==> src/rtl/audio_deserializer.sv <==
// -----------------------------------------------------------------------------
// audio_deserializer
//
// Receive side of the serial audio link. Bits arrive on serial_data and are
// qualified by a one-clock serial_valid strobe per bit. The block shifts them
// into a WIDTH-bit register and presents each finished word on a
// valid/ready output register for the sample buffer or playback path.
//
// Parameters:
//   WIDTH     : word length in bits (2..32)
//   MSB_FIRST : 1 = first received bit ends in data_out[WIDTH-1]
//               0 = first received bit ends in data_out[0]
//
// Ports:
//   clock         in   system clock, rising edge
//   reset         in   asynchronous, active-high reset
//   enable        in   receive enable; low discards any partial word
//   serial_data   in   serial bit, sampled when serial_valid=1
//   serial_valid  in   bit strobe, one clock per bit
//   data_ready    in   downstream takes data_out this cycle
//   clear_overrun in   synchronous clear of the sticky overrun flag
//   data_out      out  assembled word, stable while data_valid=1
//   data_valid    out  data_out holds an unconsumed word
//   overrun       out  sticky: a completed word was dropped
//   bit_count     out  bits received in the current frame
//   busy          out  bit_count != 0
//   parity_error  out  delivered word failed even parity (0 without parity)
//
// Build option:
//   DESER_PARITY_EN : each frame carries one trailing even-parity bit after
//                     the WIDTH data bits; parity_error reports mismatches.
// -----------------------------------------------------------------------------
module audio_deserializer #(
  parameter int WIDTH     = 16,
  parameter int MSB_FIRST = 1
) (
  input  logic                       clock,
  input  logic                       reset,
  input  logic                       enable,
  input  logic                       serial_data,
  input  logic                       serial_valid,
  input  logic                       data_ready,
  input  logic                       clear_overrun,
  output logic [WIDTH-1:0]           data_out,
  output logic                       data_valid,
  output logic                       overrun,
  output logic [$clog2(WIDTH+1)-1:0] bit_count,
  output logic                       busy,
  output logic                       parity_error
);

  localparam int CW = $clog2(WIDTH+1);
`ifdef DESER_PARITY_EN
  localparam int FRAME = WIDTH + 1;
`else
  localparam int FRAME = WIDTH;
`endif
  // bit_count value at which the next sampled bit closes the frame
  localparam logic [CW-1:0] LAST = CW'(FRAME - 1);

  logic [WIDTH-1:0] shreg_q, shreg_d;
  logic [CW-1:0]    cnt_q, cnt_d;
  logic [WIDTH-1:0] dout_q, dout_d;
  logic             valid_q, valid_d;
  logic             ovr_q, ovr_d;

  logic [WIDTH-1:0] shifted;
  logic [WIDTH-1:0] word_done;
  logic             complete;
  logic             accept;

`ifdef DESER_PARITY_EN
  logic perr_q, perr_d;
  logic perr_new;
`endif

  // The frame closes on the edge that samples its final bit.
  assign complete = enable && serial_valid && (cnt_q == LAST);
  // A finished word is taken when the output register is empty or being
  // emptied on this same edge.
  assign accept   = !valid_q || data_ready;

  always_comb begin
    if (MSB_FIRST != 0) begin
      shifted = {shreg_q[WIDTH-2:0], serial_data};
    end else begin
      shifted = {serial_data, shreg_q[WIDTH-1:1]};
    end
  end

`ifdef DESER_PARITY_EN
  // The last bit of the frame is the parity bit: the data word is already
  // complete in the shift register and the parity bit is not shifted in.
  assign word_done = shreg_q;
  assign perr_new  = (^shreg_q) ^ serial_data;
`else
  assign word_done = shifted;
`endif

  always_comb begin
    shreg_d = shreg_q;
    cnt_d   = cnt_q;
    dout_d  = dout_q;
    valid_d = valid_q;
    ovr_d   = ovr_q;
`ifdef DESER_PARITY_EN
    perr_d  = perr_q;
`endif

    // Frame assembly
    if (!enable) begin
      shreg_d = '0;
      cnt_d   = '0;
    end else if (serial_valid) begin
      if (complete) begin
        shreg_d = '0;
        cnt_d   = '0;
      end else begin
        shreg_d = shifted;
        cnt_d   = cnt_q + CW'(1);
      end
    end

    // Output register and handshake
    if (complete && accept) begin
      dout_d  = word_done;
      valid_d = 1'b1;
`ifdef DESER_PARITY_EN
      perr_d  = perr_new;
`endif
    end else if (valid_q && data_ready) begin
      valid_d = 1'b0;
`ifdef DESER_PARITY_EN
      perr_d  = 1'b0;
`endif
    end

    // Sticky overrun; a new drop beats a simultaneous clear.
    if (complete && !accept) begin
      ovr_d = 1'b1;
    end else if (clear_overrun) begin
      ovr_d = 1'b0;
    end
  end

  always_ff @(posedge clock or posedge reset) begin
    if (reset) begin
      shreg_q <= '0;
      cnt_q   <= '0;
      dout_q  <= '0;
      valid_q <= 1'b0;
      ovr_q   <= 1'b0;
    end else begin
      shreg_q <= shreg_d;
      cnt_q   <= cnt_d;
      dout_q  <= dout_d;
      valid_q <= valid_d;
      ovr_q   <= ovr_d;
    end
  end

`ifdef DESER_PARITY_EN
  always_ff @(posedge clock or posedge reset) begin
    if (reset) begin
      perr_q <= 1'b0;
    end else begin
      perr_q <= perr_d;
    end
  end

  assign parity_error = perr_q;
`else
  assign parity_error = 1'b0;
`endif

  assign data_out   = dout_q;
  assign data_valid = valid_q;
  assign overrun    = ovr_q;
  assign bit_count  = cnt_q;
  assign busy       = (cnt_q != '0);

endmodule

==> config.mk <==
export PLATFORM = asap7
export DESIGN_NAME = audio_deserializer
export DESIGN_NICKNAME = d
export VERILOG_FILES = /design/src/rtl/audio_deserializer.sv
export SDC_FILE = /design/constraint.sdc
export NUM_CORES = 1
export LEC_CHECK = 0
export ABC_CLOCK_PERIOD_IN_PS = 370
export BUFFER_PORTS_ARGS = -buffer_cell BUFx4_ASAP7_75t_R
export CAP_MARGIN = 30
export CELL_PAD_IN_SITES_DETAIL_PLACEMENT = 2
export CELL_PAD_IN_SITES_GLOBAL_PLACEMENT = 2
export CORE_ASPECT_RATIO = 1.5
export CORE_MARGIN = 1.5
export CORE_UTILIZATION = 42
export CORNER = BC
export CTS_BUF_LIST = BUFx4_ASAP7_75t_R
export DETAILED_ROUTE_END_ITERATION = 10
export PLACE_DENSITY = 0.89
export SLEW_MARGIN = 20
export SYNTH_ARGS = -nofsm -noshare
export SYNTH_HDL_FRONTEND = slang
export SYNTH_SLANG_ARGS = --single-unit
==> constraint.sdc <==
# times in ps, capacitances in fF
create_clock -name clock -period 370 [get_ports clock]
set_input_delay 74 -clock clock [delete_from_list [all_inputs] [get_ports clock]]
set_output_delay 74 -clock clock [all_outputs]
set_load 0.5 [all_outputs]
==> metrics.md, run 1 <==
| Metric | Value |
|---|---|
| Status | completed |
| Total Routing Usage GR | 0.0579 |
| NumNets Final | 263 |
| Critical path class | in -> reg |
| Input/output buffers | 30 |
| FF+latch count, synth | 38 |
| # DRC | 0 |
| WP buf/inv | 2 |
| Top fanout value on the critical path | 34 |
| RD Place Congestion | 0.528 |
| Grt ovf | 0 |
| M3 Wirelength | 274 um |
| Synthesis warning total | 1 |
| Max H-tree Level | 2 |
| Wire length per cell | between 1.5 and 2 um |
| Unrepaired setup endpoints after global routing | false |
| Chip width | 9.64 um |
| Share of the synthesized area in the top cell type | 0.519 |
| Most common cell in the synthesized netlist | INVx1 |
| Actual slew at the worst max-slew pin | 126 ps |
| Delay-heaviest family, CP | simple AND/OR/NAND/NOR gates |
| Max-cap violations | 0 |
| Synth-to-layout area growth | 23.8% |
| Min-Delay Path Class | reg -> reg |
| Vias per cell | roughly 5.5 |
| Vias | 1820 |
| VDD IR-drop max | ~1.9 mV |
| Power per Cell Area | 6370 nW/um^2 |
| Cell area after synthesis | between 20 and 30 um^2 |
| Min-delay src | data_out[0] |
| Iter 0 DRT Violations | 86 |
| Synth async-reset ratio | 1.00 |
| Max-slew violation count | 0 |
| Crit path arrival time | 265 ps |
| First-pass GRT wire length | 917 um |
| Top area cells in the synthesized netlist | DFFASRHQNx1 (52%), INVx1 (6.8%), AOI21x1 (6.7%) |
| Reg-to-Reg Start | bit_count[0] |
| Setup TNS | 0 ps |
| Worst EP required | slightly below 400 ps |
| Critical path startpoint category | primary input |
| CTS Root Cell | BUFx4 |
| Netlist cell types | 24 |
| Vias in the first global route | 1824 |
| Die span in y | 13.0 um |
| DR WL M4 | ~33 um |
| N_diodes | 0 |
| Setup bufs post-CTS | 0 |
| Clock sink count | 38 |
| DR pass1 iterations | 4 |
| Worst-path cell chain | BUFx4, INVx2, OR4x2, OR3x1, AOI21x1 |
| Synth top cells by count | INVx1 (43), DFFASRHQNx1 (38), AND4x1 (17) |
| Final setup violation count | 0 |
| Relative slew slack | 0.607 |
| # hold bufs at CTS | 0 |
| Share of post-route cells with drive strength above 1 | 0.304 |
| Clk buf depth | 2 |
| CTS Buf Count | 5 |
| Rows | 36 |
| Slowest CP cell | OR3x1 |
| Core Region | 64.0 um^2 |
| Final Hold Vio Count | 0 |
| Post-synthesis sequential area ratio | 0.519 |
| DP Wirelength | 414 um |
| Syn Inst Count | slightly below 200 |
| Cell taking the most area after synthesis | DFFASRHQNx1 |
| Number of cells in the finished layout apart from fillers | around 330 |
| Min Hold Slack | 39.3 ps |
| Placed cell areas | roughly 34 um^2 |
| Period utilization | 0.644 |
| CTS tree | done |
| # IOs | 32 |
| Initial core utilization | 0.434 |
| Endpoint class of the critical path | register |
| Full die area | about 120 um^2 |
| Clock-pin slew on the worst setup and hold paths | 16 ps |
| Main synth FF type | DFFASRHQNx1 |
| Setup Skew | between 2 and 2.5 ps |
| Routed length on M2 | 215 um |
| Largest net degree at the start of global routing | 35 |
| Post-Place Cells | 321 |
| Final WL | 541 um |
| Final worst path period need | 238 ps |
| CP Launch Point | serial_valid |
| Cell area after layout | about 34 um^2 |
| Detail Route Antenna Nets | 0 |
| # resized after CTS | 0 |
| Syn avg cell area | 0.143 um^2 |
| Highest cell delay on the worst timing path | 72 ps |
| Leak | 19.0 nW |
| Clock Latency Late Sink | 42 ps |
| Fmax | approximately 4.2 GHz |
per-layer routing:
metal	share of wire	vias up	GRT usage
M4	0.061	19	0.0191
M3	0.51	67	0.118
M1	-	719	-
M6	0	0	0
M2	0.40	1015	0.125
M5	0.033	0	0.0204
M7	0	-	0
cells by family (layout without fill, tap and decap cells):
group           after synthesis  in the layout  synth area share
xor+xnor                      2              2            0.0115
other cells                   2             39           0.00315
simple gates                 44             44             0.150
compound gates               50             50             0.200
flops                        38             38             0.519
buf+inv                      58             84             0.117
where the power goes:
group	internal [mW]	leakage, nW	switching [mW]
Clock	0.0350	0.478	0.0514
Sequential	0.107	4.30	0.00169
Combinational	0.00982	14.2	0.0140
Total	0.152	19.0	0.0670
stage by stage:
step	power (mW)	utilization	setup slack, ps
detailed placement	0.136	0.526	86.8
CTS	0.221	0.537	130
floorplan	0.128	-	173
finish	0.219	0.537	132
global route	0.228	0.537	124
global placement	0.133	0.519	89.1
final cells by class:
class	instances	area [um^2]
Timing Repair Buffer	32	3.53
Sequential cell	38	14.4
Fill cell	456	29.6
Tap cell	72	2.10
Clock buffer	5	0.510
Multi-Input combinational cell	96	10.0
Inverter	44	1.94
Tie cell	39	1.71
Clock inverter	3	0.175
state kept, by name (all words and copies together) (netlist names):
register,flops
bit_count,5
data_out,16
data_valid,1
shreg_q,15
overrun,1
path summary, 6_finish.rpt:
kind	end	slack, ps	depth (start not counted)
setup / recovery	data_out[4]	132	5
setup reg to reg	data_out[4]	149	3
hold reg to reg	data_out[0]	39	1
max in group asynchronous	data_out[10]	286	3
hold / removal	data_out[0]	39	1
min in group asynchronous	data_out[5]	40	2
layout by cell type (no fill, tap or decap), types with 2 or more instances in the layout:
cell type,Yosys,layout
AND2x2,2,2
AND3x1,3,3
AND4x1,17,17
AO21x1,2,2
AOI21x1,16,16
BUFx12,0,2
BUFx4,0,35
DFFASRHQNx1,38,38
INVx1,43,43
INVx2,1,4
NOR2x1,15,15
OA211x2,16,16
OA21x2,15,15
OR3x1,3,3
TIEHIx1,1,38
XNOR2x2,2,2
Note: power is estimated with default switching activity, not from simulation.
==> inputs of run 2 (changes only) <==
- ABC_AREA: default -> 1
- ABC_CLOCK_PERIOD_IN_PS: 370 -> 218
- CORE_UTILIZATION: 42 -> 37
- PLACE_DENSITY: 0.89 -> 0.81
- clock period: 370 -> 218 ps (I/O delays scaled with it)
==> metrics.md, run 2 <==
| Metric | Value |
|---|---|
| CTS Buf Count | 5 |
| Netlist cell types | 25 |
| Post-layout util | 0.460 |
| M3 Wirelength | slightly above 300 um |
| Most common cell after layout, fill and taps aside | INVx1 |
| Critical path class | reg -> out |
| Worst EP required | 174 ps |
| Post-synthesis sequential area ratio | 0.466 |
| Initial core utilization | 0.375 |
| Vias in the first global route | 1891 |
| Share of post-route cells with drive strength above 1 | 0.254 |
| Most frequent cells in the layout | INVx1 (39), DFFASRHQNx1 (38), TIEHIx1 (38), BUFx4 (35), OAI21x1 (32) |
| Status | completed |
| Largest net degree at the start of global routing | 27 |
| Cell area after synthesis | between 30 and 40 um^2 |
| Final WL | 561 um |
| CTS tree | done |
| Synth-to-layout area growth | 22.7% |
| DR WL M4 | ~26 um |
| DR pass1 iterations | 2 |
| Min-Delay Path Class | in -> reg |
| # DRC | 0 |
| NumNets Final | 274 |
| Max H-tree Level | 2 |
| Clock-pin slew on the worst setup and hold paths | 17 ps |
| Die span in y | ~14 um |
| Top fanout value on the critical path | 5 |
| Leak | 17.6 nW |
| Syn Inst Count | 197 |
| Final setup violation count | 0 |
| Final worst path period need | 205 ps |
| Critical path startpoint category | register |
| Total Routing Usage GR | 0.0514 |
| Power per Cell Area | 8930 nW/um^2 |
| DP Wirelength | about 430 um |
| Synth async-reset ratio | 1.00 |
| Unrepaired setup endpoints after global routing | false |
| Setup bufs post-CTS | 0 |
| Cell area after layout | 38.0 um^2 |
| # hold bufs at CTS | 0 |
| Period utilization | 0.942 |
| Input/output buffers | 30 |
| Post-Place Cells | 342 |
| N_diodes | 0 |
| Cell taking the most area after synthesis | DFFASRHQNx1 |
| # resized after CTS | 0 |
| Clock sink count | 38 |
| Core Region | 82.5 um^2 |
| FF+latch count, synth | 38 |
| Endpoint class of the critical path | output pin |
| Number of cells in the finished layout apart from fillers | 350 |
| Chip width | 10.5 um |
| Max-slew violation count | 0 |
| Rows | 41 |
| First-pass GRT wire length | 947 um |
| Full die area | 149 um^2 |
| Routed length on M2 | 211 um |
| # IOs | 32 |
| Synthesis warning total | 1 |
| Grt ovf | 0 |
| Most common cell in the synthesized netlist | INVx1 |
| Max-cap violations | 0 |
| Max FFs per register | 16 |
| Top area cells in the synthesized netlist | DFFASRHQNx1 (47%), OAI21x1 (12%), NAND3x1 (7.3%) |
| Setup TNS | 0 ps |
| Crit path arrival time | around 160 ps |
| VDD IR-drop max | 2.53 mV |
| Actual slew at the worst max-slew pin | 109 ps |
| Iter 0 DRT Violations | 8 |
| RD Place Congestion | 0.521 |
| Fmax | between 4 and 5 GHz |
| Relative slew slack | 0.660 |
| Clock Latency Late Sink | between 40 and 50 ps |
| Wire length per cell | 1.60 um |
| Detail Route Antenna Nets | 0 |
| Clk buf depth | 2 |
| Vias per cell | 5.11 |
| Syn avg cell area | roughly 0.16 um^2 |
| Vias | around 1800 |
| Share of the synthesized area in the top cell type | 0.466 |
| Main synth FF type | DFFASRHQNx1 |
| Placed cell areas | 37.3 um^2 |
| Setup Skew | 2.39 ps |
| Final Hold Vio Count | 0 |
| CTS Root Cell | BUFx4 |
| Synth top cells by count | INVx1 (39), DFFASRHQNx1 (38), OAI21x1 (32) |
==> run 2: cell count changes after synthesis, moves of 11 or more <==
cell	previous run	this run
NAND2x1	1	25
AOI21x1	16	1
NAND3x1	0	14
OA211x2	16	0
NAND2x2	0	12
NOR2x1	15	4
OA21x2	15	0
OAI21x1	0	32
AND4x1	17	0
==> run 2: worst paths after layout <==
path                               startpoint           end  slack [ps]  cells past startpoint
max in group asynchronous               reset    shreg_q[4]         137                      3
worst max register to register   bit_count[0]   data_out[5]          37                      6
worst min-delay path            clear_overrun       overrun          10                      2
worst max-delay path             bit_count[3]          busy          13                      3
worst min register to register    shreg_q[10]   shreg_q[11]          37                      1
min in group asynchronous               reset  data_out[10]          22                      2
==> run 2: kinds of logic (layout without fill, tap and decap cells) <==
logic type / after synthesis / in the layout / share of synthesized area
flip-flops: 38 / 38 / 0.466
other: 2 / 39 / 0.00283
buffers and inverters: 53 / 87 / 0.111
AO/OA/AOI/OAI: 38 / 38 / 0.141
AND/OR/NAND/NOR: 66 / 66 / 0.279
==> run 2: through the flow <==
stage / setup WS, ps / hold slack [ps] / total power, mW
after detailed placement: 38.9 / 37.8 / 0.195
after CTS: 10.3 / 8.25 / 0.344
after floorplan: 53.7 / 36.9 / 0.183
final: 12.6 / 9.95 / 0.339
after global routing: 5.42 / 6.93 / 0.354
after global placement: 40.6 / 37.4 / 0.195
==> run 2: worst max-delay path, stage by stage, from the launching register on <==
cell         delay, ps
DFFASRHQNx1         61
INVx1               13
OR4x1               27
BUFx4               18
==> run 2: final cells by class <==
class | count | area (um^2)
fill | 514 | 44.5
sequential | 38 | 14.4
multi-input combinational | 104 | 13.0
timing repair buffer | 36 | 3.76
tap | 82 | 2.39
inverter | 43 | 2.01
tie | 39 | 1.71
clock buffer | 5 | 0.510
clock inverter | 3 | 0.175
==> run 2: metal layers <==
layer	up-vias	track usage	share of wire
M4	19	0.0200	0.046
M6	0	0	0
M3	51	0.111	0.54
M7	-	0	0
M1	695	-	-
M2	1025	0.0986	0.38
M5	0	0.0216	0.034
==> run 2: report_power, final <==
| group | leakage [nW] | internal, mW | switching, mW |
|---|---|---|---|
| Clock | 0.478 | 0.0595 | 0.0890 |
| Sequential | 3.79 | 0.146 | 0.00328 |
| Combinational | 13.3 | 0.0133 | 0.0276 |
| Total | 17.6 | 0.219 | 0.120 |
==> inputs of run 3 (changes only) <==
- BUFFER_PORTS_ARGS: -buffer_cell BUFx4_ASAP7_75t_R -> default
- CORE_UTILIZATION: 37 -> 40
- DONT_BUFFER_PORTS: default -> 1
==> metrics.md, run 3 (synthesis gave the netlist of run 2 again) <==
| Metric | Value |
|---|---|
| Pre-CTS WS | 41.0 ps |
| Actual slew at the worst max-slew pin | a little over 100 ps |
| Max FFs per register | 16 |
| RD Place Congestion | about 0.53 |
| Core Region | 75.1 um^2 |
| Setup bufs post-CTS | 0 |
| Die span in y | 13.8 um |
| Routed length on M2 | 178 um |
| Register Area | roughly 14 um^2 |
| Worst EP required | 174 ps |
| Clock-pin slew on the worst setup and hold paths | 16 ps |
| FF-to-FF End | data_out[9] |
| N_diodes | 0 |
| Min Hold Slack | 3.21 ps |
| Setup Skew | 2.15 ps |
| Total Routing Usage GR | 0.0505 |
| Area occupied by multi-input gates | between 10 and 15 um^2 |
| Largest net degree at the start of global routing | 39 |
| # DRC | 0 |
| Leak | around 15 nW |
| Vias | ~1700 |
| Clock Latency Late Sink | 42 ps |
| Detail Route Antenna Nets | 0 |
| First-pass GRT wire length | 861 um |
| Fillers | 467 |
| Clock sink count | 38 |
| Vias per cell | 5.31 |
| Most common cell after layout, fill and taps aside | INVx1 |
| Critical path class | reg -> out |
| NumNets Final | about 250 |
| Full die area | 140 um^2 |
| Fin worst setup slack | 30.0 ps |
| Rows | 39 |
| Status | completed |
| # hold bufs at CTS | 2 |
| Initial core utilization | 0.412 |
| CTS Buf Count | 5 |
| Reg-to-Reg Start | bit_count[0] |
| Iter 0 DRT Violations | 14 |
| Unrepaired setup endpoints after global routing | false |
| Most frequent cells in the layout | INVx1 (39), DFFASRHQNx1 (38), TIEHIx1 (38), OAI21x1 (32), NAND2x1 (25) |
| Final setup violation count | 0 |
| Max H-tree Level | 2 |
| Endpoint class of the critical path | output pin |
| Clk buf depth | 2 |
| Fmax | 5.32 GHz |
| Max-slew violation count | 0 |
| Synth-to-layout area growth | 12.6% |
| Final Hold Vio Count | 0 |
| M3 Wirelength | roughly 290 um |
| CTS tree | done |
| Final WL | 541 um |
| CTS Root Cell | BUFx4 |
| Min-Delay Path Class | in -> reg |
| Flop-to-flop setup slack | 38 ps |
| Input/output buffers | 0 |
| # resized after CTS | 0 |
| CP Launch Point | bit_count[3] |
| Setup TNS | 0 ps |
| Vias in the first global route | 1781 |
| Grt ovf | 0 |
| Relative slew slack | 0.675 |
| DR WL M4 | around 50 um |
| Critical path startpoint category | register |
| Share of post-route cells with drive strength above 1 | 0.167 |
| DP Wirelength | approximately 400 um |
| DR pass1 iterations | 4 |
| Max-cap violations | 0 |
| VDD IR-drop max | 2.42 mV |
| Top fanout value on the critical path | 5 |
| Final Power | 0.337 mW |
| Worst R2R Path Depth | 6 |
| # IOs | 32 |
| Final worst path period need | 188 ps |
| Power per Cell Area | approximately 9700 nW/um^2 |
| Period utilization | 0.862 |
| Wire length per cell | 1.70 um |
| Chip width | approximately 10 um |
| Crit path arrival time | 144 ps |
| Setup crit end | busy |
-- run 3: changes by cell type in the layout (fill, tap and decap cells not counted), sizes merged --
cell,previous run,this run
INV,46,45
BUF,41,14
-- run 3: layer usage --
layer | vias to the layer above | track usage | part of all wire
M7 | - | 0 | 0
M6 | 0 | 0 | 0
M5 | 0 | 0.0214 | 0.041
M4 | 22 | 0.0296 | 0.092
M3 | 67 | 0.109 | 0.54
M2 | 960 | 0.0864 | 0.33
M1 | 639 | - | -
-- run 3: through the flow --
stage	cell area, um^2	utilization	std cells
3_3_place_gp	33.9	0.452	307
2_1_floorplan	32.6	-	234
6_report	34.8	0.464	318
4_1_cts	34.8	0.463	317
5_1_grt	34.8	0.464	318
3_5_place_dp	33.9	0.452	307
-- run 3: how the worst min path moves through the flow --
| stage | startpoint | to | slack (ps) | cells after the start |
|---|---|---|---|---|
| global route | serial_data | data_out[0] | 1 | 2 |
| CTS | serial_data | shreg_q[0] | 0.02 | 2 |
| global placement | shreg_q[11] | shreg_q[12] | 38 | 1 |
| finish | serial_data | data_out[0] | 3 | 2 |
| floorplan | shreg_q[11] | shreg_q[12] | 37 | 1 |
| detailed placement | shreg_q[13] | shreg_q[14] | 38 | 1 |
-- run 3: critical path: stages, from the launching register on --
cell and delay (ps):
DFFASRHQNx1 61, INVx1 14, OR4x1 27
-- run 3: report_power, final --
part	total [mW]	switching, mW	internal, mW
combinational	0.0317	0.0246	0.00710
sequential	0.149	0.00320	0.146
clock	0.156	0.0870	0.0687
-- run 3: final cells by class --
cell class | instances | area share
well taps | 78 | 0.0653
clock inverters | 2 | 0.00335
tie cells | 39 | 0.0490
multi-input cells | 104 | 0.373
repair buffers | 8 | 0.0205
flip-flops and latches | 38 | 0.413
clock buffers | 6 | 0.0176
inverters | 43 | 0.0577
